This run uses the ASAP7 PDK with modified .lib files. The gates' delay, capacitance and power values were changed, so the results differ from those of the original ASAP7. The other PDK files (.lef, .gds, wire RC) are unchanged.

File: src/rtl/frame_checker_pkg.sv
// Shared types and constants for the RX frame checker: header layout, per-port
// statistics and the test-frame signature.
package frame_checker_pkg;

  typedef logic [31:0] u32_t;

  localparam int ETH_HDR_BYTES   = 14;
  localparam int FRAME_HDR_BYTES = 34;

  localparam logic [15:0] ETHERTYPE_IPV4   = 16'h0800;
  localparam logic [7:0]  TEST_FRAME_TOS   = 8'h28;
  localparam logic [7:0]  TEST_FRAME_PROTO = 8'hFD;

  typedef struct packed {
    logic [3:0]  version;
    logic [3:0]  ihl;
    logic [7:0]  tos;
    logic [15:0] len;
    logic [15:0] id;
    logic [15:0] frag;
    logic [7:0]  ttl;
    logic [7:0]  proto;
    logic [15:0] checksum;
    logic [31:0] src_ip;
    logic [31:0] dst_ip;
  } ip_header_t;

  // Wire order: frame byte 0 lands in the most significant byte.
  typedef struct packed {
    logic [47:0] dst_mac;
    logic [47:0] src_mac;
    logic [15:0] ethertype;
    ip_header_t  ip_header;
  } frame_header_t;

  typedef struct packed {
    u32_t recv_frames;
    u32_t recv_bytes;
    u32_t err_frames;
    u32_t err_bytes;
  } port_result_t;

  typedef enum logic {HEAD, BODY} rx_state_e;

  function automatic logic [3:0] popcount8(input logic [7:0] v);
    logic [3:0] n;
    n = '0;
    for (int i = 0; i < 8; i++) n = n + 4'(v[i]);
    return n;
  endfunction

endpackage

File: src/rtl/frame_stats_acc.sv
// Per-port statistics accumulator. Commits one registered verdict per cycle;
// clear takes priority over a verdict landing in the same cycle.
module frame_stats_acc
  import frame_checker_pkg::*;
(
  input  logic         clk,
  input  logic         rst_n,
  input  logic         clear,
  input  logic         good,
  input  logic         bad,
  input  logic [13:0]  bytes,
  output port_result_t result
);

  always_ff @(posedge clk) begin
    if (!rst_n || clear) begin
      result <= '0;
    end else begin
      if (good) begin
        result.recv_frames <= result.recv_frames + 32'd1;
        result.recv_bytes  <= result.recv_bytes + 32'(bytes);
      end
      if (bad) begin
        result.err_frames <= result.err_frames + 32'd1;
        result.err_bytes  <= result.err_bytes + 32'(bytes);
      end
    end
  end

endmodule

File: config.mk
export PLATFORM = asap7
export DESIGN_NAME = frame_stats_acc
export DESIGN_NICKNAME = d
export VERILOG_FILES = /design/src/rtl/frame_checker_pkg.sv /design/src/rtl/frame_stats_acc.sv
export SDC_FILE = /design/constraint.sdc
export NUM_CORES = 1
export LEC_CHECK = 0
export BUFFER_PORTS_ARGS = -buffer_cell BUFx2_ASAP7_75t_R
export CAP_MARGIN = 20
export CORE_MARGIN = 1
export CORE_UTILIZATION = 52
export CORNER = TC
export CTS_CLUSTER_DIAMETER = 30
export DETAILED_ROUTE_END_ITERATION = 10
export GPL_TIMING_DRIVEN = 0
export PLACE_DENSITY = 0.86
export SLEW_MARGIN = 30
export SYNTH_ARGS = -nofsm -noshare
export SYNTH_HDL_FRONTEND = slang
export SYNTH_SLANG_ARGS = --single-unit
export TC_NLDM_LIB_FILES = /design/modified/asap7sc7p5t_AO_RVT_TT_nldm_211120.lib /design/modified/asap7sc7p5t_INVBUF_RVT_TT_nldm_220122.lib /design/modified/asap7sc7p5t_OA_RVT_TT_nldm_211120.lib /design/modified/asap7sc7p5t_SIMPLE_RVT_TT_nldm_211120.lib /design/modified/asap7sc7p5t_SEQ_RVT_TT_nldm_220123.lib
File: constraint.sdc
# times in ps, capacitances in fF
create_clock -name clk -period 760 [get_ports clk]
set_input_delay 152 -clock clk [delete_from_list [all_inputs] [get_ports clk]]
set_output_delay 152 -clock clk [all_outputs]
set_load 2 [all_outputs]
File: asap7_excerpts/config.mk
# Some lines of asap7/config.mk
# A value set with ?= is a default, which the design's own settings replace.
export DONT_USE_CELLS          = *x1p*_ASAP7* *xp*_ASAP7*
export DONT_USE_CELLS          += SDF* ICG*
export IO_PLACER_H             ?= M4
export IO_PLACER_V             ?= M5
export MIN_ROUTING_LAYER       ?= M2
export MIN_CLK_ROUTING_LAYER   ?= M4
export MAX_ROUTING_LAYER       ?= M7
File: asap7_excerpts/tech.lef
# Some lines of asap7/lef/asap7_tech_1x_201209.lef
LAYER M2
  TYPE ROUTING ;
  DIRECTION HORIZONTAL ;
  WIDTH 0.018 ;
  PITCH 0.045 0.036 ;
END M2
LAYER M3
  TYPE ROUTING ;
  DIRECTION VERTICAL ;
  PITCH 0.036 ;
  WIDTH 0.018 ;
END M3
LAYER M4
  TYPE ROUTING ;
  DIRECTION HORIZONTAL ;
  PITCH 0.048 ;
  WIDTH 0.024 ;
END M4
LAYER M5
  TYPE ROUTING ;
  DIRECTION VERTICAL ;
  PITCH 0.048 ;
  WIDTH 0.024 ;
END M5
LAYER M6
  TYPE ROUTING ;
  DIRECTION HORIZONTAL ;
  PITCH 0.064 ;
  WIDTH 0.032 ;
END M6
LAYER M7
  TYPE ROUTING ;
  DIRECTION VERTICAL ;
  PITCH 0.064 ;
  WIDTH 0.032 ;
  TYPE ROUTING ;
  DIRECTION VERTICAL ;
END M7
# Some lines of asap7/lef/asap7sc7p5t_28_R_1x_220121a.lef
SITE asap7sc7p5t
  CLASS CORE ;
  SIZE 0.054 BY 0.270 ;
END asap7sc7p5t
File: asap7_excerpts/setRC.tcl
# Some lines of asap7/setRC.tcl
# Resistance in kohm and capacitance in fF, per um of wire. Final timing uses extracted values instead.
set_layer_rc -layer M2 -resistance 4.62311E-02 -capacitance 1.84542E-01
set_layer_rc -layer M3 -resistance 3.63251E-02 -capacitance 1.53955E-01
set_layer_rc -layer M4 -resistance 2.03083E-02 -capacitance 1.89434E-01
set_layer_rc -layer M5 -resistance 1.93005E-02 -capacitance 1.71593E-01
set_layer_rc -layer M6 -resistance 1.18619E-02 -capacitance 1.76146E-01
set_layer_rc -layer M7 -resistance 1.25311E-02 -capacitance 1.47030E-01
set_wire_rc -signal -resistance 3.23151E-02 -capacitance 1.73323E-01
set_wire_rc -clock -resistance 5.13971E-02 -capacitance 1.44549E-01
File: asap7_excerpts/modified/cells.lib
/* modified .lib: these are not the original PDK's values */
/* An excerpt, not the whole library; the values are the modified ones that the flow read. Cells:
   for some kinds of gate, the type with the most instances after synthesis of the first run. Some
   cells of the worst setup path after synthesis of the first run are included. Delay tables are
   given for some arcs of that path, cut to the rows and columns near its slews and loads. The other
   tables are samples, cut to their first index points. All files have the units and conditions of
   the first. Other cells, attributes and tables are omitted. */
/* /design/modified/asap7sc7p5t_AO_RVT_TT_nldm_211120.lib (modified) */
library (asap7sc7p5t_AO_RVT_TT_nldm_211120) {
  delay_model : table_lookup;
  capacitive_load_unit (1,ff);
  leakage_power_unit : "1pW";
  time_unit : "1ps";
  voltage_unit : "1V";
  nom_voltage : 0.7;
  lu_table_template (delay_template_7x7_x1) {
    variable_1 : input_net_transition;
    variable_2 : total_output_net_capacitance;
  }
  cell (AO21x1_ASAP7_75t_R) {
    area : 0.08748;
    leakage_power () {
      value : 72.7998;
    }
    pin (Y) {
      direction : output;
      function : "(A1 * A2) + (B)";
      max_capacitance : 46.08;
      timing () {
        related_pin : "A1";
        timing_sense : positive_unate;
        timing_type : combinational;
        cell_rise (delay_template_7x7_x1) {
          index_1 ("5, 10");
          index_2 ("0.72, 1.44");
          values ( \
            "20.0259, 23.9565", \
            "21.3566, 25.2852" \
          );
        }
      }
    }
    pin (A1) {
      direction : input;
      capacitance : 0.611627;
    }
    pin (A2) {
      direction : input;
      capacitance : 0.627022;
    }
    pin (B) {
      direction : input;
      capacitance : 0.627811;
    }
  }
}
/* /design/modified/asap7sc7p5t_INVBUF_RVT_TT_nldm_220122.lib (modified) */
library (asap7sc7p5t_INVBUF_RVT_TT_nldm_211120) {
  lu_table_template (delay_template_7x7_x1) {
    variable_1 : input_net_transition;
    variable_2 : total_output_net_capacitance;
  }
  cell (BUFx2_ASAP7_75t_R) {
    area : 0.0729;
    leakage_power () {
      value : 83.2199;
    }
    pin (Y) {
      direction : output;
      function : "A";
      max_capacitance : 92.16;
      timing () {
        related_pin : "A";
        timing_sense : positive_unate;
        timing_type : combinational;
        cell_rise (delay_template_7x7_x1) {
          index_1 ("5, 10");
          index_2 ("1.44, 2.88, 5.76, 11.52");
          values ( \
            "25.88, 30.947, 40.0777, 57.558", \
            "28.5967, 33.5572, 42.8552, 60.2315" \
          );
        }
      }
    }
    pin (A) {
      direction : input;
      capacitance : 0.443452;
    }
  }
  cell (INVx1_ASAP7_75t_R) {
    area : 0.04374;
    leakage_power () {
      value : 58.8326;
    }
    pin (Y) {
      direction : output;
      function : "!A";
      max_capacitance : 46.08;
    }
    pin (A) {
      direction : input;
      capacitance : 0.570334;
    }
  }
  cell (INVx2_ASAP7_75t_R) {
    area : 0.05832;
    pin (Y) {
      direction : output;
      function : "!A";
      max_capacitance : 92.16;
      timing () {
        related_pin : "A";
        timing_sense : negative_unate;
        timing_type : combinational;
        cell_fall (delay_template_7x7_x1) {
          index_1 ("40, 80");
          index_2 ("2.88, 5.76");
          values ( \
            "14.6835, 20.5968", \
            "19.4702, 27.7444" \
          );
        }
      }
    }
    pin (A) {
      direction : input;
      capacitance : 1.09739;
    }
  }
}
/* /design/modified/asap7sc7p5t_OA_RVT_TT_nldm_211120.lib (modified) */
library (asap7sc7p5t_OA_RVT_TT_nldm_211120) {
  lu_table_template (delay_template_7x7_x1) {
    variable_1 : input_net_transition;
    variable_2 : total_output_net_capacitance;
  }
  cell (OAI21x1_ASAP7_75t_R) {
    area : 0.11664;
    leakage_power () {
      value : 141.486;
    }
    pin (Y) {
      direction : output;
      function : "(!A1 * !A2) + (!B)";
      max_capacitance : 46.08;
      timing () {
        related_pin : "A2";
        timing_sense : negative_unate;
        timing_type : combinational;
        cell_rise (delay_template_7x7_x1) {
          index_1 ("20, 40, 80");
          index_2 ("0.72, 1.44");
          values ( \
            "18.2642, 22.1992", \
            "22.9245, 27.6214", \
            "29.548, 35.2819" \
          );
        }
      }
    }
    pin (A1) {
      direction : input;
      capacitance : 1.05678;
    }
    pin (A2) {
      direction : input;
      capacitance : 0.904872;
    }
    pin (B) {
      direction : input;
      capacitance : 1.18816;
    }
  }
}
/* /design/modified/asap7sc7p5t_SIMPLE_RVT_TT_nldm_211120.lib (modified) */
library (asap7sc7p5t_SIMPLE_RVT_TT_nldm_211120) {
  lu_table_template (delay_template_7x7_x1) {
    variable_1 : input_net_transition;
    variable_2 : total_output_net_capacitance;
  }
  power_lut_template (power_template_7x7_x1) {
    variable_1 : input_transition_time;
    variable_2 : total_output_net_capacitance;
  }
  cell (AND3x1_ASAP7_75t_R) {
    area : 0.08748;
    leakage_power () {
      value : 77.5852;
    }
    pin (Y) {
      direction : output;
      function : "(A * B * C)";
      max_capacitance : 46.08;
      internal_power () {
        related_pin : "C";
        rise_power (power_template_7x7_x1) {
          index_1 ("5, 10, 20");
          index_2 ("0.72, 1.44");
          values ( \
            "0.0807658, 0.084289", \
            "0.0781099, 0.0814716", \
            "0.0741944, 0.0772445" \
          );
        }
      }
    }
    pin (A) {
      direction : input;
      capacitance : 0.518984;
    }
    pin (B) {
      direction : input;
      capacitance : 0.486653;
    }
    pin (C) {
      direction : input;
      capacitance : 0.486015;
    }
  }
  cell (AND3x2_ASAP7_75t_R) {
    area : 0.10206;
    pin (Y) {
      direction : output;
      function : "(A * B * C)";
      max_capacitance : 92.16;
      timing () {
        related_pin : "C";
        timing_sense : positive_unate;
        timing_type : combinational;
        cell_rise (delay_template_7x7_x1) {
          index_1 ("20, 40, 80");
          index_2 ("1.44, 2.88");
          values ( \
            "46.2177, 52.4664", \
            "50.924, 57.2439", \
            "58.3597, 64.8304" \
          );
        }
      }
    }
    pin (A) {
      direction : input;
      capacitance : 0.519603;
    }
    pin (B) {
      direction : input;
      capacitance : 0.484708;
    }
    pin (C) {
      direction : input;
      capacitance : 0.51402;
    }
  }
  cell (MAJx2_ASAP7_75t_R) {
    area : 0.13122;
    leakage_power () {
      value : 228.104;
    }
    pin (Y) {
      direction : output;
      function : "(A * B) + (A * C) + (B * C)";
      max_capacitance : 92.16;
      timing () {
        related_pin : "A";
        timing_sense : positive_unate;
        timing_type : combinational;
        cell_rise (delay_template_7x7_x1) {
          index_1 ("5, 10");
          index_2 ("1.44, 2.88, 5.76");
          values ( \
            "18.9717, 22.3381, 28.0541", \
            "20.2631, 23.6228, 29.3386" \
          );
        }
      }
    }
    pin (A) {
      direction : input;
      capacitance : 0.519928;
    }
    pin (B) {
      direction : input;
      capacitance : 0.981108;
    }
    pin (C) {
      direction : input;
      capacitance : 0.834339;
    }
  }
  cell (NAND2x1_ASAP7_75t_R) {
    area : 0.08748;
    leakage_power () {
      value : 52.0042;
    }
    pin (Y) {
      direction : output;
      function : "(!A) + (!B)";
      max_capacitance : 46.08;
      timing () {
        related_pin : "A";
        timing_sense : negative_unate;
        timing_type : combinational;
        cell_rise (delay_template_7x7_x1) {
          index_1 ("5, 10");
          index_2 ("0.72, 1.44, 2.88");
          values ( \
            "8.40545, 10.8065, 15.4895", \
            "9.79493, 12.2747, 16.9421" \
          );
        }
      }
    }
    pin (A) {
      direction : input;
      capacitance : 0.762441;
    }
    pin (B) {
      direction : input;
      capacitance : 0.762555;
    }
  }
  cell (NOR2x1_ASAP7_75t_R) {
    area : 0.08748;
    leakage_power () {
      value : 56.6233;
    }
    pin (Y) {
      direction : output;
      function : "(!A * !B)";
      max_capacitance : 46.08;
      timing () {
        related_pin : "A";
        timing_sense : negative_unate;
        timing_type : combinational;
        cell_rise (delay_template_7x7_x1) {
          index_1 ("5, 10");
          index_2 ("0.72, 1.44");
          values ( \
            "8.45149, 11.0064", \
            "9.82071, 12.3957" \
          );
        }
      }
    }
    pin (A) {
      direction : input;
      capacitance : 0.951292;
    }
    pin (B) {
      direction : input;
      capacitance : 0.966321;
    }
  }
  cell (OR3x1_ASAP7_75t_R) {
    area : 0.08748;
    leakage_power () {
      value : 73.102;
    }
    pin (Y) {
      direction : output;
      function : "(A) + (B) + (C)";
      max_capacitance : 46.08;
    }
    pin (A) {
      direction : input;
      capacitance : 0.621084;
    }
    pin (B) {
      direction : input;
      capacitance : 0.580715;
    }
    pin (C) {
      direction : input;
      capacitance : 0.581015;
    }
  }
  cell (OR5x1_ASAP7_75t_R) {
    area : 0.11664;
    pin (Y) {
      direction : output;
      function : "(A) + (B) + (C) + (D) + (E)";
      max_capacitance : 46.08;
      timing () {
        related_pin : "E";
        timing_sense : positive_unate;
        timing_type : combinational;
        cell_fall (delay_template_7x7_x1) {
          index_1 ("40, 80");
          index_2 ("1.44, 2.88, 5.76, 11.52");
          values ( \
            "84.2778, 95.1822, 112.969, 143.754", \
            "91.6746, 102.731, 120.682, 151.593" \
          );
        }
      }
    }
    pin (A) {
      direction : input;
      capacitance : 0.542494;
    }
    pin (B) {
      direction : input;
      capacitance : 0.49315;
    }
    pin (C) {
      direction : input;
      capacitance : 0.491406;
    }
    pin (D) {
      direction : input;
      capacitance : 0.492068;
    }
    pin (E) {
      direction : input;
      capacitance : 0.531241;
    }
  }
  cell (XNOR2x2_ASAP7_75t_R) {
    area : 0.16038;
    leakage_power () {
      value : 134.826;
    }
    pin (Y) {
      direction : output;
      function : "(A * B) + (!A * !B)";
      max_capacitance : 92.16;
      timing () {
        related_pin : "A";
        timing_sense : positive_unate;
        timing_type : combinational;
        when : "B";
        cell_rise (delay_template_7x7_x1) {
          index_1 ("5, 10, 20");
          index_2 ("1.44, 2.88, 5.76");
          values ( \
            "17.6518, 20.6308, 25.7467", \
            "18.5825, 21.5612, 26.6781", \
            "20.3947, 23.3635, 28.4613" \
          );
        }
      }
      internal_power () {
        related_pin : "B";
        when : "!A";
        rise_power (power_template_7x7_x1) {
          index_1 ("5, 10");
          index_2 ("1.44, 2.88, 5.76");
          values ( \
            "0.597423, 0.606985, 0.616382", \
            "0.592593, 0.601759, 0.610811" \
          );
        }
      }
    }
    pin (A) {
      direction : input;
      capacitance : 1.0991;
    }
    pin (B) {
      direction : input;
      capacitance : 1.06259;
    }
  }
}
/* /design/modified/asap7sc7p5t_SEQ_RVT_TT_nldm_220123.lib (modified) */
library (asap7sc7p5t_SEQ_RVT_TT_nldm_220123) {
  lu_table_template (delay_template_7x7) {
    variable_1 : input_net_transition;
    variable_2 : total_output_net_capacitance;
  }
  power_lut_template (passive_power_template_7x1) {
    variable_1 : input_transition_time;
  }
  cell (DFFHQNx1_ASAP7_75t_R) {
    area : 0.2916;
    leakage_power () {
      value : 209.061;
    }
    pin (QN) {
      direction : output;
      function : "IQN";
      max_capacitance : 46.08;
      timing () {
        related_pin : "CLK";
        timing_sense : non_unate;
        timing_type : rising_edge;
        cell_rise (delay_template_7x7) {
          index_1 ("5, 10");
          index_2 ("0.72, 1.44");
          values ( \
            "46.4167, 51.2409", \
            "48.1252, 52.9548" \
          );
        }
      }
    }
    pin (CLK) {
      direction : input;
      capacitance : 0.498473;
      internal_power () {
        when : "(!D * !QN)";
        fall_power (passive_power_template_7x1) {
          index_1 ("5, 10");
          values ( \
            "0.585314, 0.581813" \
          );
        }
      }
    }
    pin (D) {
      direction : input;
      capacitance : 0.586763;
    }
    ff (IQN,IQNN) {
      clocked_on : "CLK";
      next_state : "!D";
    }
  }
}
(results with the modified .lib)
=== After elaboration in Yosys (flattened, before gate mapping) ===
Index checks and enable logic that the tools add are counted.

* Output and inout bits: 128
* Logic and storage cells: 10
* Flip-flop bits (word level): 128

* Reductions and logical operators: 2
* Add/subtract/negate cells: 4

{| class="wikitable"
|+ Operator list
! cell !! number
|-
| $add A32 B1 Y32 const B || 2
|-
| $add A32 B14 Y32 || 2
|-
| $logic_not A1 Y1 || 1
|-
| $logic_or A1 B1 Y1 || 1
|}

=== Longest topological paths before layout ===
Gate-level depths: netlist of the first run.

* Depth after elaboration: 2
* Depth in mapped cells: 12
* Depth with buffers taken out: 11

=== Worst setup path before layout of the first run ===
Ideal clock, no wire load.

* Kind: input-to-reg
* From: input good
* To: register result[127] (netlist bit)
* Data arrival time: 732.4 ps
* Setup time: 20.9 ps
* Path slack: 6.7 ps
* Stages on the path: 9
* Data required time: 739.1 ps
* Path through: BUFx2 INVx2 OR5x1 OR5x1 OR5x1 OR5x1 OR4x1 OAI21x1 AND3x2

{| class="wikitable"
|+ RTL lines
! what !! line !! source
|-
| start, declared || frame_stats_acc.sv:9 || <nowiki>input logic good,</nowiki>
|-
| end, declared || frame_stats_acc.sv:12 || <nowiki>output port_result_t result</nowiki>
|}

=== Worst setup path after layout of the first run ===
* From: register result[99] (netlist bit)
* To: register result[127] (netlist bit)

* Word-level cells in the longest chain between the ends: 1

{| class="wikitable"
|+ RTL lines
! what !! line !! source
|-
| $add A32 B1 Y32 || frame_stats_acc.sv:20 || <nowiki>result.recv_frames <= result.recv_frames + 32'd1;</nowiki>
|}

No other way between the ends.
A chain may end at the register's enable or synchronous reset.

=== The excerpt's cells in the synthesized netlist of the first run ===
{| class="wikitable"
|+ Cells by type
! library cell !! number !! total area (sq um)
|-
| INVx1 || 155 || 6.780
|-
| DFFHQNx1 || 128 || 37.325
|-
| AND3x1 || 88 || 7.698
|-
| XNOR2x2 || 82 || 13.151
|-
| OR3x1 || 63 || 5.511
|-
| NAND2x1 || 61 || 5.336
|-
| BUFx2 || 61 || 4.447
|-
| AO21x1 || 34 || 2.974
|-
| OAI21x1 || 27 || 3.149
|-
| OR5x1 || 18 || 2.100
|-
| MAJx2 || 7 || 0.919
|-
| NOR2x1 || 6 || 0.525
|-
| AND3x2 || 1 || 0.102
|-
| INVx2 || 1 || 0.058
|-
| types not in the excerpt (21) || 258 || 27.848
|-
| all cells || 990 || 117.923
|}

=== Cell delays on the worst setup path before layout of the first run ===
Ideal clock, no wire load.

* Kind: input-to-reg
* Arrival at the input port: 152.0 ps

{| class="wikitable"
|+ Arc by arc
! library cell !! timing arc !! edges !! slew at the input (ps) !! fanout !! output load (fF) !! arc delay (ps)
|-
| BUFx2 || A to Y || rise to rise || 0.0 || 10 || 5.29 || 35.8
|-
| INVx2 || A to Y || rise to fall || 40.6 || 8 || 4.63 || 18.4
|-
| OR5x1 || A to Y || fall to fall || 20.6 || 5 || 3.40 || 80.7
|-
| OR5x1 || C to Y || fall to fall || 52.3 || 7 || 4.43 || 105.5
|-
| OR5x1 || E to Y || fall to fall || 62.7 || 4 || 2.42 || 96.0
|-
| OR5x1 || E to Y || fall to fall || 43.1 || 5 || 2.96 || 96.3
|-
| OR4x1 || D to Y || fall to fall || 48.2 || 4 || 2.91 || 82.2
|-
| OAI21x1 || A2 to Y || fall to rise || 43.8 || 1 || 0.51 || 22.2
|-
| AND3x2 || C to Y || rise to rise || 24.0 || 1 || 0.59 || 43.5
|}

* Data arrival time: 732.4 ps
* Data required time: 739.1 ps
* Path slack: 6.7 ps

(results with the modified .lib)
==> results.rst, run 1 <==
.. list-table::
   :header-rows: 1

   * - Metric
     - Value
   * - Largest regs
     - result: 128 flops
   * - Setup repair after global routing missed its margin
     - false
   * - Register clock-pin slew on the reported worst setup and hold paths
     - 24 ps
   * - Cell total after placement
     - 1235
   * - Final estimated routing congestion in global placement
     - 0.572
   * - Time the final worst path needs with I/O delays and setup
     - 712 ps
   * - Total wire length
     - 2.49 mm
   * - Unique cell type count in the Yosys netlist
     - 35
   * - TritonCTS buffer count
     - 17
   * - Initial detailed-routing violation count
     - 160
   * - Worst path arrival time
     - 830 ps
   * - Site row count
     - 55
   * - Horizontal extent of the die
     - 17.1 microns
   * - Global-route total usage across every layer
     - 10.3%
   * - Global-route wire length before repair
     - 3.89 mm
   * - Vert. Die Dim
     - 17.1 microns
   * - Root buffer selected by CTS
     - BUFx4_ASAP7_75t_R
   * - Largest net degree at the start of global routing
     - 17
   * - Slowest cell on crit path
     - OR5x1_ASAP7_75t_R
   * - Average via count per standard cell
     - 7.13
   * - Number of primary I/O pins
     - 147
   * - Final ANT Viol Nets
     - 0
   * - Critical path's largest stage delay
     - 114 ps
   * - Peak supply drop
     - 1580 uV
   * - Cell leakage power
     - 0.102 uW
   * - Synth top area share
     - 31.7%
   * - Switching power share of the total
     - 24.2%
   * - Tightest hold margin
     - 72.9 ps
   * - Average detailed-routed wire length per instance
     - 1.97 microns
   * - Number of levels the H-tree was split into
     - 4
   * - Number of failing hold endpoints at the final stage
     - 0
   * - Cell area power density
     - 3590 mW/mm^2
   * - Net Switching
     - 119 uW
   * - Cell area after synthesis
     - 118 sq um
   * - Port bufs
     - 135
   * - Least-Margin Pin Slew
     - 98.5 ps
   * - Worst skew pair latency
     - 127 ps
   * - Data required, critical path
     - 878 ps
   * - Result of the run
     - finished clean
   * - Post-CTS setup repair buffer count
     - 0
   * - Number of buffers inserted by hold repair at cts
     - 0
   * - Cell repeated most along the worst path
     - OR5x1_ASAP7_75t_R
   * - Final std cells w/o fill
     - 1264
   * - Number of sinks on the clock net
     - 128
   * - Number of detailed-route iterations in the first pass
     - 4
   * - Synth warnings
     - 1
   * - Critical path startpoint category
     - flip-flop
   * - Worst-case clock skew
     - 8.96 ps
   * - Pre-CTS setup slack
     - -53.3 ps
   * - Maximum clock path buffer count
     - 2
   * - Core ar.
     - 223 sq um
   * - Final max-slew violation count
     - 0
   * - Resized Gates After CTS
     - 0
   * - HPWL after DPL
     - 1.96 mm
   * - MaxCap Viol Count
     - 0
   * - Effective utilization at floorplan
     - 52.9%
   * - Post-Syn Area per Cell
     - 0.119 sq um
   * - Final #Nets
     - 1165
   * - Diode count
     - 0
   * - Worst min path class
     - flip-flop to flip-flop
   * - Worst setup path class
     - flip-flop to flip-flop
   * - Die outline area
     - 291 sq um
   * - Gate count of the mapped netlist
     - 990
   * - Int Power
     - 371 uW
   * - Family of cells with the greatest summed delay on the critical path
     - simple AND/OR/NAND/NOR gates
   * - Max Fanout on Critical Path
     - 7
   * - Number of endpoints failing setup at the final stage
     - 0
   * - Top cells by area, synth
     - DFFHQNx1_ASAP7_75t_R (32%), XNOR2x2_ASAP7_75t_R (11%), AND3x1_ASAP7_75t_R (6.5%)
   * - Count of unresolved DRC violations after routing
     - 0
   * - Sequential element share of the synthesized area
     - 31.7%
   * - Synth Register Bits
     - 128
   * - Total power after layout
     - 490 uW
   * - Achievable frequency
     - 1400 MHz
   * - Crit share post-route
     - 93.7%
   * - Cell type contributing the most total cell area after synthesis
     - DFFHQNx1_ASAP7_75t_R
   * - Clock tree from TritonCTS
     - done
   * - Finished Core Util
     - 61.2%
   * - Cell-by-cell listing of the critical path
     - OR2x2 > OR5x1 > OR5x1 > OR5x1 > OR5x1 > OR4x1 > OR3x1 > AND3x2
   * - Via count
     - 9015
   * - Total global routing overflow
     - 0
   * - Proportion of layout cells with a drive suffix above 1
     - 40.8%
   * - Vias in the first global route
     - 8261
   * - Flip-flop count of the largest register after layout
     - 128
   * - Worst-case headroom to the max-slew limit
     - 69.2%
   * - Setup crit end kind
     - flip-flop
   * - Clock network fraction of total power
     - 45.0%
   * - Portion of total power attributed to sequential cells
     - 42.2%
   * - Biggest register
     - result
   * - Net count after synthesis
     - 1011
   * - Post-synthesis to final-layout area growth
     - 15.7%
   * - Final WS setup
     - 48.1 ps
   * - Worst Path Buf+Inv
     - 0
   * - Part of the total power dissipated in combinational logic
     - 12.8%
[power groups by stage]
stage / clock network (uW) / registers (uW) / logic [uW]
2_1_floorplan: 0 / 215 / 52.7
3_3_place_gp: 0 / 215 / 61.6
3_5_place_dp: 0 / 215 / 62.3
4_1_cts: 222 / 207 / 62.5
5_1_grt: 228 / 207 / 65.3
6_report: 221 / 207 / 62.8
[worst paths after layout]
check / slack, ps / cells past startpoint / from / end
hold / removal: 73 / 2 / result[100] / result[100]
hold reg to reg: 73 / 2 / result[100] / result[100]
setup / recovery: 48 / 8 / result[99] / result[127]
setup reg to reg: 48 / 8 / result[99] / result[127]
[synthesized netlist by cell type]
master	count
INVx1_ASAP7_75t_R	155
DFFHQNx1_ASAP7_75t_R	128
AND3x1_ASAP7_75t_R	88
AND2x2_ASAP7_75t_R	86
XNOR2x2_ASAP7_75t_R	82
OR3x1_ASAP7_75t_R	63
BUFx2_ASAP7_75t_R	61
NAND2x1_ASAP7_75t_R	61
AO21x1_ASAP7_75t_R	34
OAI21x1_ASAP7_75t_R	27
OR2x2_ASAP7_75t_R	26
OR4x1_ASAP7_75t_R	24
OA21x2_ASAP7_75t_R	23
AOI21x1_ASAP7_75t_R	19
OR5x1_ASAP7_75t_R	18
OA211x2_ASAP7_75t_R	14
AND4x1_ASAP7_75t_R	12
AO22x1_ASAP7_75t_R	12
AO221x1_ASAP7_75t_R	10
AO32x1_ASAP7_75t_R	8
MAJx2_ASAP7_75t_R	7
NAND3x1_ASAP7_75t_R	6
NOR2x1_ASAP7_75t_R	6
AOI211x1_ASAP7_75t_R	4
NOR3x1_ASAP7_75t_R	3
AO211x2_ASAP7_75t_R	2
FAx1_ASAP7_75t_R	2
OA222x2_ASAP7_75t_R	2
AND3x2_ASAP7_75t_R	1
AND5x1_ASAP7_75t_R	1
AOI221x1_ASAP7_75t_R	1
AOI22x1_ASAP7_75t_R	1
INVx2_ASAP7_75t_R	1
OA31x2_ASAP7_75t_R	1
XOR2x2_ASAP7_75t_R	1
[placed cells by master, fill, tap and decap left out, drive strengths merged, types with 6 or more instances in the layout]
cell type and count:
BUF 217, INV 163, DFFHQN 128, AND3 89
AND2 86, XNOR2 82, OR3 63, NAND2 61
AO21 34, OAI21 27, OR2 26, OR4 24
OA21 23, AOI21 19, OR5 18, OA211 14
AO22 12, AND4 12, AO221 10, AO32 8
MAJ 7, NOR2 6, NAND3 6
[per-stage QoR]
stage | cell area, sq um | setup TNS, ps
after global routing | 136 | 0
after detailed placement | 131 | -102
after CTS | 136 | 0
after floorplan | 118 | 0
after global placement | 131 | -77.7
final | 136 | 0
[cells by family after synthesis]
| family | after synthesis | share of synthesized area [%] |
|---|---|---|
| and+or+nand+nor | 395 | 30.8 |
| adders and majority gates | 9 | 1.13 |
| DFF | 128 | 31.7 |
| buffers and inverters | 217 | 9.57 |
| xor gates and xnor gates | 83 | 11.3 |
| AOI/OAI and AO/OA | 158 | 15.6 |
[cell type report]
type / instances / area (sq um)
fill: 1159 / 86.5
multi-input combinational: 645 / 69.3
sequential: 128 / 37.3
timing repair buffer: 135 / 9.84
tap: 110 / 3.21
inverter: 156 / 6.84
clock buffer: 21 / 4.53
buffer: 61 / 4.45
clock inverter: 8 / 0.948
[metal layers]
layer | up-vias | routed length [microns] | share of wire, % | track usage [%]
M1 | 3598 | - | - | -
M2 | 4794 | 926 | 37 | 23.8
M3 | 522 | 1190 | 48 | 20.8
M4 | 101 | 275 | 11 | 3.18
M5 | 0 | 93 | 3.7 | 2.54
M6 | 0 | 0 | 0 | 0
M7 | - | 0 | 0 | 0
[worst min-delay path, stage by stage (launching register included)]
cell	delay [ps]
DFFHQNx1_ASAP7_75t_R	56
NAND2x1_ASAP7_75t_R	8
AND3x1_ASAP7_75t_R	23
No activity file was read; power rests on OpenSTA's default activity.
==> run 2, diff against run 1 <==
==> constraint.sdc (replaced) <==
# times in ps, capacitances in fF
create_clock -name clk -period 760 [get_ports clk]
set_input_delay 76 -clock clk [delete_from_list [all_inputs] [get_ports clk]]
set_output_delay 76 -clock clk [all_outputs]
set_load 2 [all_outputs]
(results with the modified .lib)
==> results.rst, run 2 (synthesized netlist as in run 1, its figures left out) <==
.. list-table::
   :header-rows: 1

   * - Metric
     - Value
   * - Number of levels the H-tree was split into
     - 4
   * - Achievable frequency
     - 1410 MHz
   * - Vias in the first global route
     - 8261
   * - Crit share post-route
     - 93.6%
   * - Number of endpoints failing setup at the final stage
     - 0
   * - Worst min path class
     - input port to flip-flop
   * - Largest net degree at the start of global routing
     - 17
   * - Effective utilization at floorplan
     - 52.9%
   * - Worst-case clock skew
     - 8.83 ps
   * - Time the final worst path needs with I/O delays and setup
     - 711 ps
   * - Worst setup path class
     - flip-flop to flip-flop
   * - Placed Instance Area
     - 131 sq um
   * - Hold_sp
     - clear
   * - Cell area power density
     - 3590 mW/mm^2
   * - Diode count
     - 0
   * - Final #Nets
     - 1166
   * - Average detailed-routed wire length per instance
     - 1.97 microns
   * - Site row count
     - 55
   * - Cell leakage power
     - 0.102 uW
   * - Peak supply drop
     - 1580 uV
   * - Global-route total usage across every layer
     - 10.3%
   * - Total wire length
     - 2.50 mm
   * - Final std cells w/o fill
     - 1265
   * - Result of the run
     - finished clean
   * - Resized Gates After CTS
     - 0
   * - HPWL after DPL
     - 1.96 mm
   * - Finished Core Util
     - 61.2%
   * - Final ANT Viol Nets
     - 0
   * - Max Fanout on Critical Path
     - 7
   * - Post-CTS setup repair buffer count
     - 0
   * - Data required, critical path
     - 878 ps
   * - Average via count per standard cell
     - 7.16
   * - Setup repair after global routing missed its margin
     - false
   * - Portion of total power attributed to sequential cells
     - 42.1%
   * - Flip-flop count of the largest register after layout
     - 128
   * - Clock network fraction of total power
     - 45.0%
   * - Number of failing hold endpoints at the final stage
     - 0
   * - Most common cell after layout, fill and taps aside
     - BUFx2_ASAP7_75t_R
   * - Net Switching
     - 119 uW
   * - Initial detailed-routing violation count
     - 144
   * - Final estimated routing congestion in global placement
     - 0.572
   * - Least-Margin Pin Slew
     - 99.0 ps
   * - Post-synthesis to final-layout area growth
     - 15.8%
   * - Most used cells in the layout excluding fill and tap cells
     - BUFx2_ASAP7_75t_R (197), INVx1_ASAP7_75t_R (155), DFFHQNx1_ASAP7_75t_R (128), AND3x1_ASAP7_75t_R (88), AND2x2_ASAP7_75t_R (86)
   * - Number of detailed-route iterations in the first pass
     - 4
   * - Biggest register
     - result
   * - Number of primary I/O pins
     - 147
   * - Final max-slew violation count
     - 0
   * - Post-route cell area
     - 137 sq um
   * - Critical Path Start
     - result[99]
   * - Vert. Die Dim
     - 17.1 microns
   * - RR Startpoint
     - result[99]
   * - Setup TNS Final
     - 0 ps
   * - Global-route wire length before repair
     - 3.89 mm
   * - MaxCap Viol Count
     - 0
   * - Worst reg-to-reg path cell count
     - 8
   * - Worst skew pair latency
     - 127 ps
   * - Pre-CTS setup slack
     - 22.7 ps
   * - Worst path arrival time
     - 829 ps
   * - Cell total after placement
     - 1235
   * - Critical path startpoint category
     - flip-flop
   * - Total global routing overflow
     - 0
   * - Maximum clock path buffer count
     - 2
   * - Hold path depth
     - 4
   * - Setup crit end kind
     - flip-flop
   * - Clock tree from TritonCTS
     - done
   * - Port bufs
     - 135
   * - Count of unresolved DRC violations after routing
     - 0
   * - Via count
     - 9053
   * - Horizontal extent of the die
     - 17.1 microns
   * - Fillcell total
     - 1159
   * - Switching power share of the total
     - 24.2%
   * - Int Power
     - 371 uW
   * - TritonCTS buffer count
     - 17
   * - Proportion of layout cells with a drive suffix above 1
     - 40.9%
   * - Number of sinks on the clock net
     - 128
   * - Register clock-pin slew on the reported worst setup and hold paths
     - 24 ps
   * - Worst-case headroom to the max-slew limit
     - 69.1%
   * - Root buffer selected by CTS
     - BUFx4_ASAP7_75t_R
   * - Largest regs
     - result: 128 flops
   * - Part of the total power dissipated in combinational logic
     - 12.8%
   * - Core ar.
     - 223 sq um
   * - Final WS setup
     - 48.5 ps
   * - Die outline area
     - 291 sq um
run 2: cell count changes in the layout (fill, tap and decap cells not counted), sizes merged:
cell | before | now
BUF | 217 | 218
run 2: final timing paths:
path / end / slack (ps)
max reg2reg: result[127] / 49
min reg2reg: result[100] / 73
max: result[127] / 49
min: result[13] / 11
run 2: power by group through the flow:
stage	Sequential, uW	Clock (uW)	Combinational, uW
finish	207	221	62.9
CTS	207	222	62.5
global placement	215	0	61.6
global route	207	228	65.4
floorplan	215	0	52.7
detailed placement	215	0	62.3
run 2: final cells by class:
class	instances	area, sq um	area share (%)
Timing Repair Buffer	136	9.91	7.26
Inverter	156	6.84	5.01
Sequential cell	128	37.3	27.3
Buffer	61	4.45	3.26
Multi-Input combinational cell	645	69.3	50.8
Clock buffer	21	4.53	3.32
Tap cell	110	3.21	2.35
Clock inverter	8	0.948	0.694
run 2: worst max-delay path: stages (launching register included):
cell                  delay, ps
DFFHQNx1_ASAP7_75t_R         64
OR2x2_ASAP7_75t_R            47
OR5x1_ASAP7_75t_R            96
OR5x1_ASAP7_75t_R           114
OR5x1_ASAP7_75t_R           106
OR5x1_ASAP7_75t_R           102
OR4x1_ASAP7_75t_R            86
OR3x1_ASAP7_75t_R            54
AND3x2_ASAP7_75t_R           30
run 2: what timing repair did:
action / CTS / global route
hold buffers: 0 / 1
endpoints found under the setup margin: 0 / 0
endpoints found under the hold margin: 0 / 1
run 2: per-stage QoR:
stage,power (uW),hold WS (ps)
after floorplan,268,70.2
after global placement,277,71.8
after detailed placement,278,72.2
after CTS,491,1.22
after global routing,500,7.35
final,490,11.5
run 2: per-layer routing:
metal / vias to the layer above / track usage, % / routed length [microns]
M4: 101 / 3.18 / 272
M1: 3600 / - / -
M2: 4828 / 23.8 / 930
M3: 524 / 20.8 / 1200
M7: - / 0 / 0
M5: 0 / 2.54 / 89
M6: 0 / 0 / 0
==> run 3, diff against run 2 <==
--- a/config.mk
+++ b/config.mk
@@ -7,13 +7,16 @@
 export LEC_CHECK = 0
 export BUFFER_PORTS_ARGS = -buffer_cell BUFx2_ASAP7_75t_R
 export CAP_MARGIN = 20
+export CELL_PAD_IN_SITES_DETAIL_PLACEMENT = 0
+export CELL_PAD_IN_SITES_GLOBAL_PLACEMENT = 1
 export CORE_MARGIN = 1
-export CORE_UTILIZATION = 52
+export CORE_UTILIZATION = 41
 export CORNER = TC
 export CTS_CLUSTER_DIAMETER = 30
 export DETAILED_ROUTE_END_ITERATION = 10
 export GPL_TIMING_DRIVEN = 0
-export PLACE_DENSITY = 0.86
+export PLACE_DENSITY = 0.87
+export RECOVER_POWER = 100
 export SLEW_MARGIN = 30
 export SYNTH_ARGS = -nofsm -noshare
 export SYNTH_HDL_FRONTEND = slang
(results with the modified .lib)
==> results.rst, run 3 (synthesized netlist as in run 1, its figures left out) <==
.. list-table::
   :header-rows: 1

   * - Metric
     - Value
   * - Result of the run
     - finished clean
   * - Final max-slew violation count
     - 0
   * - Max Fanout on Critical Path
     - 7
   * - Vias in the first global route
     - 8177
   * - Total global routing overflow
     - 0
   * - Switching power share of the total
     - 24.1%
   * - Post-synthesis to final-layout area growth
     - 17.0%
   * - Worst min path class
     - input port to flip-flop
   * - Cell-by-cell listing of the critical path
     - OR2x2 > OR5x1 > OR5x1 > OR5x1 > OR5x1 > OR4x1 > OR3x1 > AND3x2
   * - Average detailed-routed wire length per instance
     - 2.01 microns
   * - Final estimated routing congestion in global placement
     - 0.571
   * - Crit share post-route
     - 93.8%
   * - Number of levels the H-tree was split into
     - 4
   * - Portion of total power attributed to sequential cells
     - 39.9%
   * - Total wire length
     - 2.58 mm
   * - Cell leakage power
     - 0.103 uW
   * - Resized Gates After CTS
     - 0
   * - Slowest cell on crit path
     - OR5x1_ASAP7_75t_R
   * - Setup repair after global routing missed its margin
     - false
   * - Worst path arrival time
     - 831 ps
   * - Flip-flop count of the largest register after layout
     - 128
   * - Net Switching
     - 125 uW
   * - Worst Path Buf+Inv
     - 0
   * - Largest regs
     - result: 128 flops
   * - Family of cells with the greatest summed delay on the critical path
     - simple AND/OR/NAND/NOR gates
   * - Cell repeated most along the worst path
     - OR5x1_ASAP7_75t_R
   * - Largest net degree at the start of global routing
     - 17
   * - Maximum clock path buffer count
     - 2
   * - Part of the total power dissipated in combinational logic
     - 12.1%
   * - Site row count
     - 62
   * - Setup crit end kind
     - flip-flop
   * - Biggest register
     - result
   * - Final ANT Viol Nets
     - 0
   * - Critical path startpoint category
     - flip-flop
   * - Most used cells in the layout excluding fill and tap cells
     - BUFx2_ASAP7_75t_R (197), INVx1_ASAP7_75t_R (155), DFFHQNx1_ASAP7_75t_R (128), AND3x1_ASAP7_75t_R (88), AND2x2_ASAP7_75t_R (86)
   * - Number of endpoints failing setup at the final stage
     - 0
   * - Number of failing hold endpoints at the final stage
     - 0
   * - Cell area power density
     - 3750 mW/mm^2
   * - Port bufs
     - 135
   * - Worst-case clock skew
     - 8.92 ps
   * - Register clock-pin slew on the reported worst setup and hold paths
     - 25 ps
   * - Int Power
     - 393 uW
   * - Global-route wire length before repair
     - 4.05 mm
   * - Setup TNS Final
     - 0 ps
   * - Via count
     - 8946
   * - Data required, critical path
     - 878 ps
   * - Worst skew pair latency
     - 128 ps
   * - Final #Nets
     - 1166
   * - Achievable frequency
     - 1400 MHz
   * - Global-route total usage across every layer
     - 8.75%
   * - Worst-case headroom to the max-slew limit
     - 69.0%
   * - Most common cell after layout, fill and taps aside
     - BUFx2_ASAP7_75t_R
   * - Worst setup path class
     - flip-flop to flip-flop
   * - MaxCap Viol Count
     - 0
   * - Core ar.
     - 283 sq um
   * - Horizontal extent of the die
     - 19.0 microns
   * - Vert. Die Dim
     - 19.0 microns
   * - Count of unresolved DRC violations after routing
     - 0
   * - Number of sinks on the clock net
     - 128
   * - Effective utilization at floorplan
     - 41.7%
   * - HPWL after DPL
     - 2.02 mm
   * - Clock tree from TritonCTS
     - done
   * - Number of detailed-route iterations in the first pass
     - 4
   * - Average via count per standard cell
     - 6.98
   * - Proportion of layout cells with a drive suffix above 1
     - 41.0%
   * - Number of primary I/O pins
     - 147
   * - Root buffer selected by CTS
     - BUFx4_ASAP7_75t_R
   * - Time the final worst path needs with I/O delays and setup
     - 713 ps
   * - Least-Margin Pin Slew
     - 99.3 ps
   * - Diode count
     - 0
   * - TritonCTS buffer count
     - 17
   * - Tightest hold margin
     - 8.14 ps
   * - Critical path's largest stage delay
     - 116 ps
   * - Clock network fraction of total power
     - 48.0%
   * - Initial detailed-routing violation count
     - 177
   * - Peak supply drop
     - 1790 uV
   * - Die outline area
     - 359 sq um
## run 3: changes by cell type in the layout (fill, tap and decap cells not counted)
cell,previous run,this run
BUFx6f_ASAP7_75t_R,2,0
INVx5_ASAP7_75t_R,4,5
BUFx24_ASAP7_75t_R,2,4
CKINVDCx5p33_ASAP7_75t_R,1,2
## run 3: what timing repair did
action                    4_1_cts  5_1_grt
hold buffers                    0        1
setup buffers                   0        0
hold endpoints to repair        0        1
## run 3: final timing paths
kind	from	end	slack [ps]	depth (start not counted)
setup / recovery	result[99]	result[127]	47	8
hold reg to reg	result[100]	result[100]	73	2
setup reg to reg	result[99]	result[127]	47	8
hold / removal	clear	result[16]	8	4
## run 3: cell type report
cell class | count | area (sq um)
fill | 1515 | 145
sequential | 128 | 37.3
clock buffer | 21 | 5.12
inverter | 156 | 6.84
timing repair buffer | 136 | 9.91
buffer | 61 | 4.45
clock inverter | 10 | 1.37
tap | 124 | 3.62
multi-input combinational | 645 | 69.3
## run 3: through the flow
stage | std cells | total power, uW | util (%) | area [sq um] | worst slack (ps)
6_report | 1281 | 518 | 48.8 | 138 | 47.4
5_1_grt | 1281 | 531 | 48.8 | 138 | 37.2
4_1_cts | 1280 | 520 | 48.7 | 138 | 53.1
3_5_place_dp | 1249 | 278 | 46.4 | 131 | 23.1
3_3_place_gp | 1249 | 278 | 46.4 | 131 | 27.4
2_1_floorplan | 990 | 268 | - | 118 | 82.7
## run 3: metal layers
layer	wire, microns	global-route usage [%]	vias up
M1	-	-	3603
M2	1090	20.6	4816
M3	1210	17.0	433
M4	211	2.76	94
M5	73	2.32	0
M6	0	0	0
M7	0	0	-
## run 3: tightest hold or removal path: cells and delay by family
| family | cells | cell delay (ps) |
|---|---|---|
| buf+inv | 2 | 32 |
| simple gates | 2 | 42 |
## run 3: power groups by stage
stage          Clock [uW]  Sequential (uW)  Combinational [uW]
3_3_place_gp            0              215                62.3
2_1_floorplan           0              215                52.7
3_5_place_dp            0              215                62.7
4_1_cts               251              207                62.9
6_report              248              206                62.8
5_1_grt               259              207                65.9
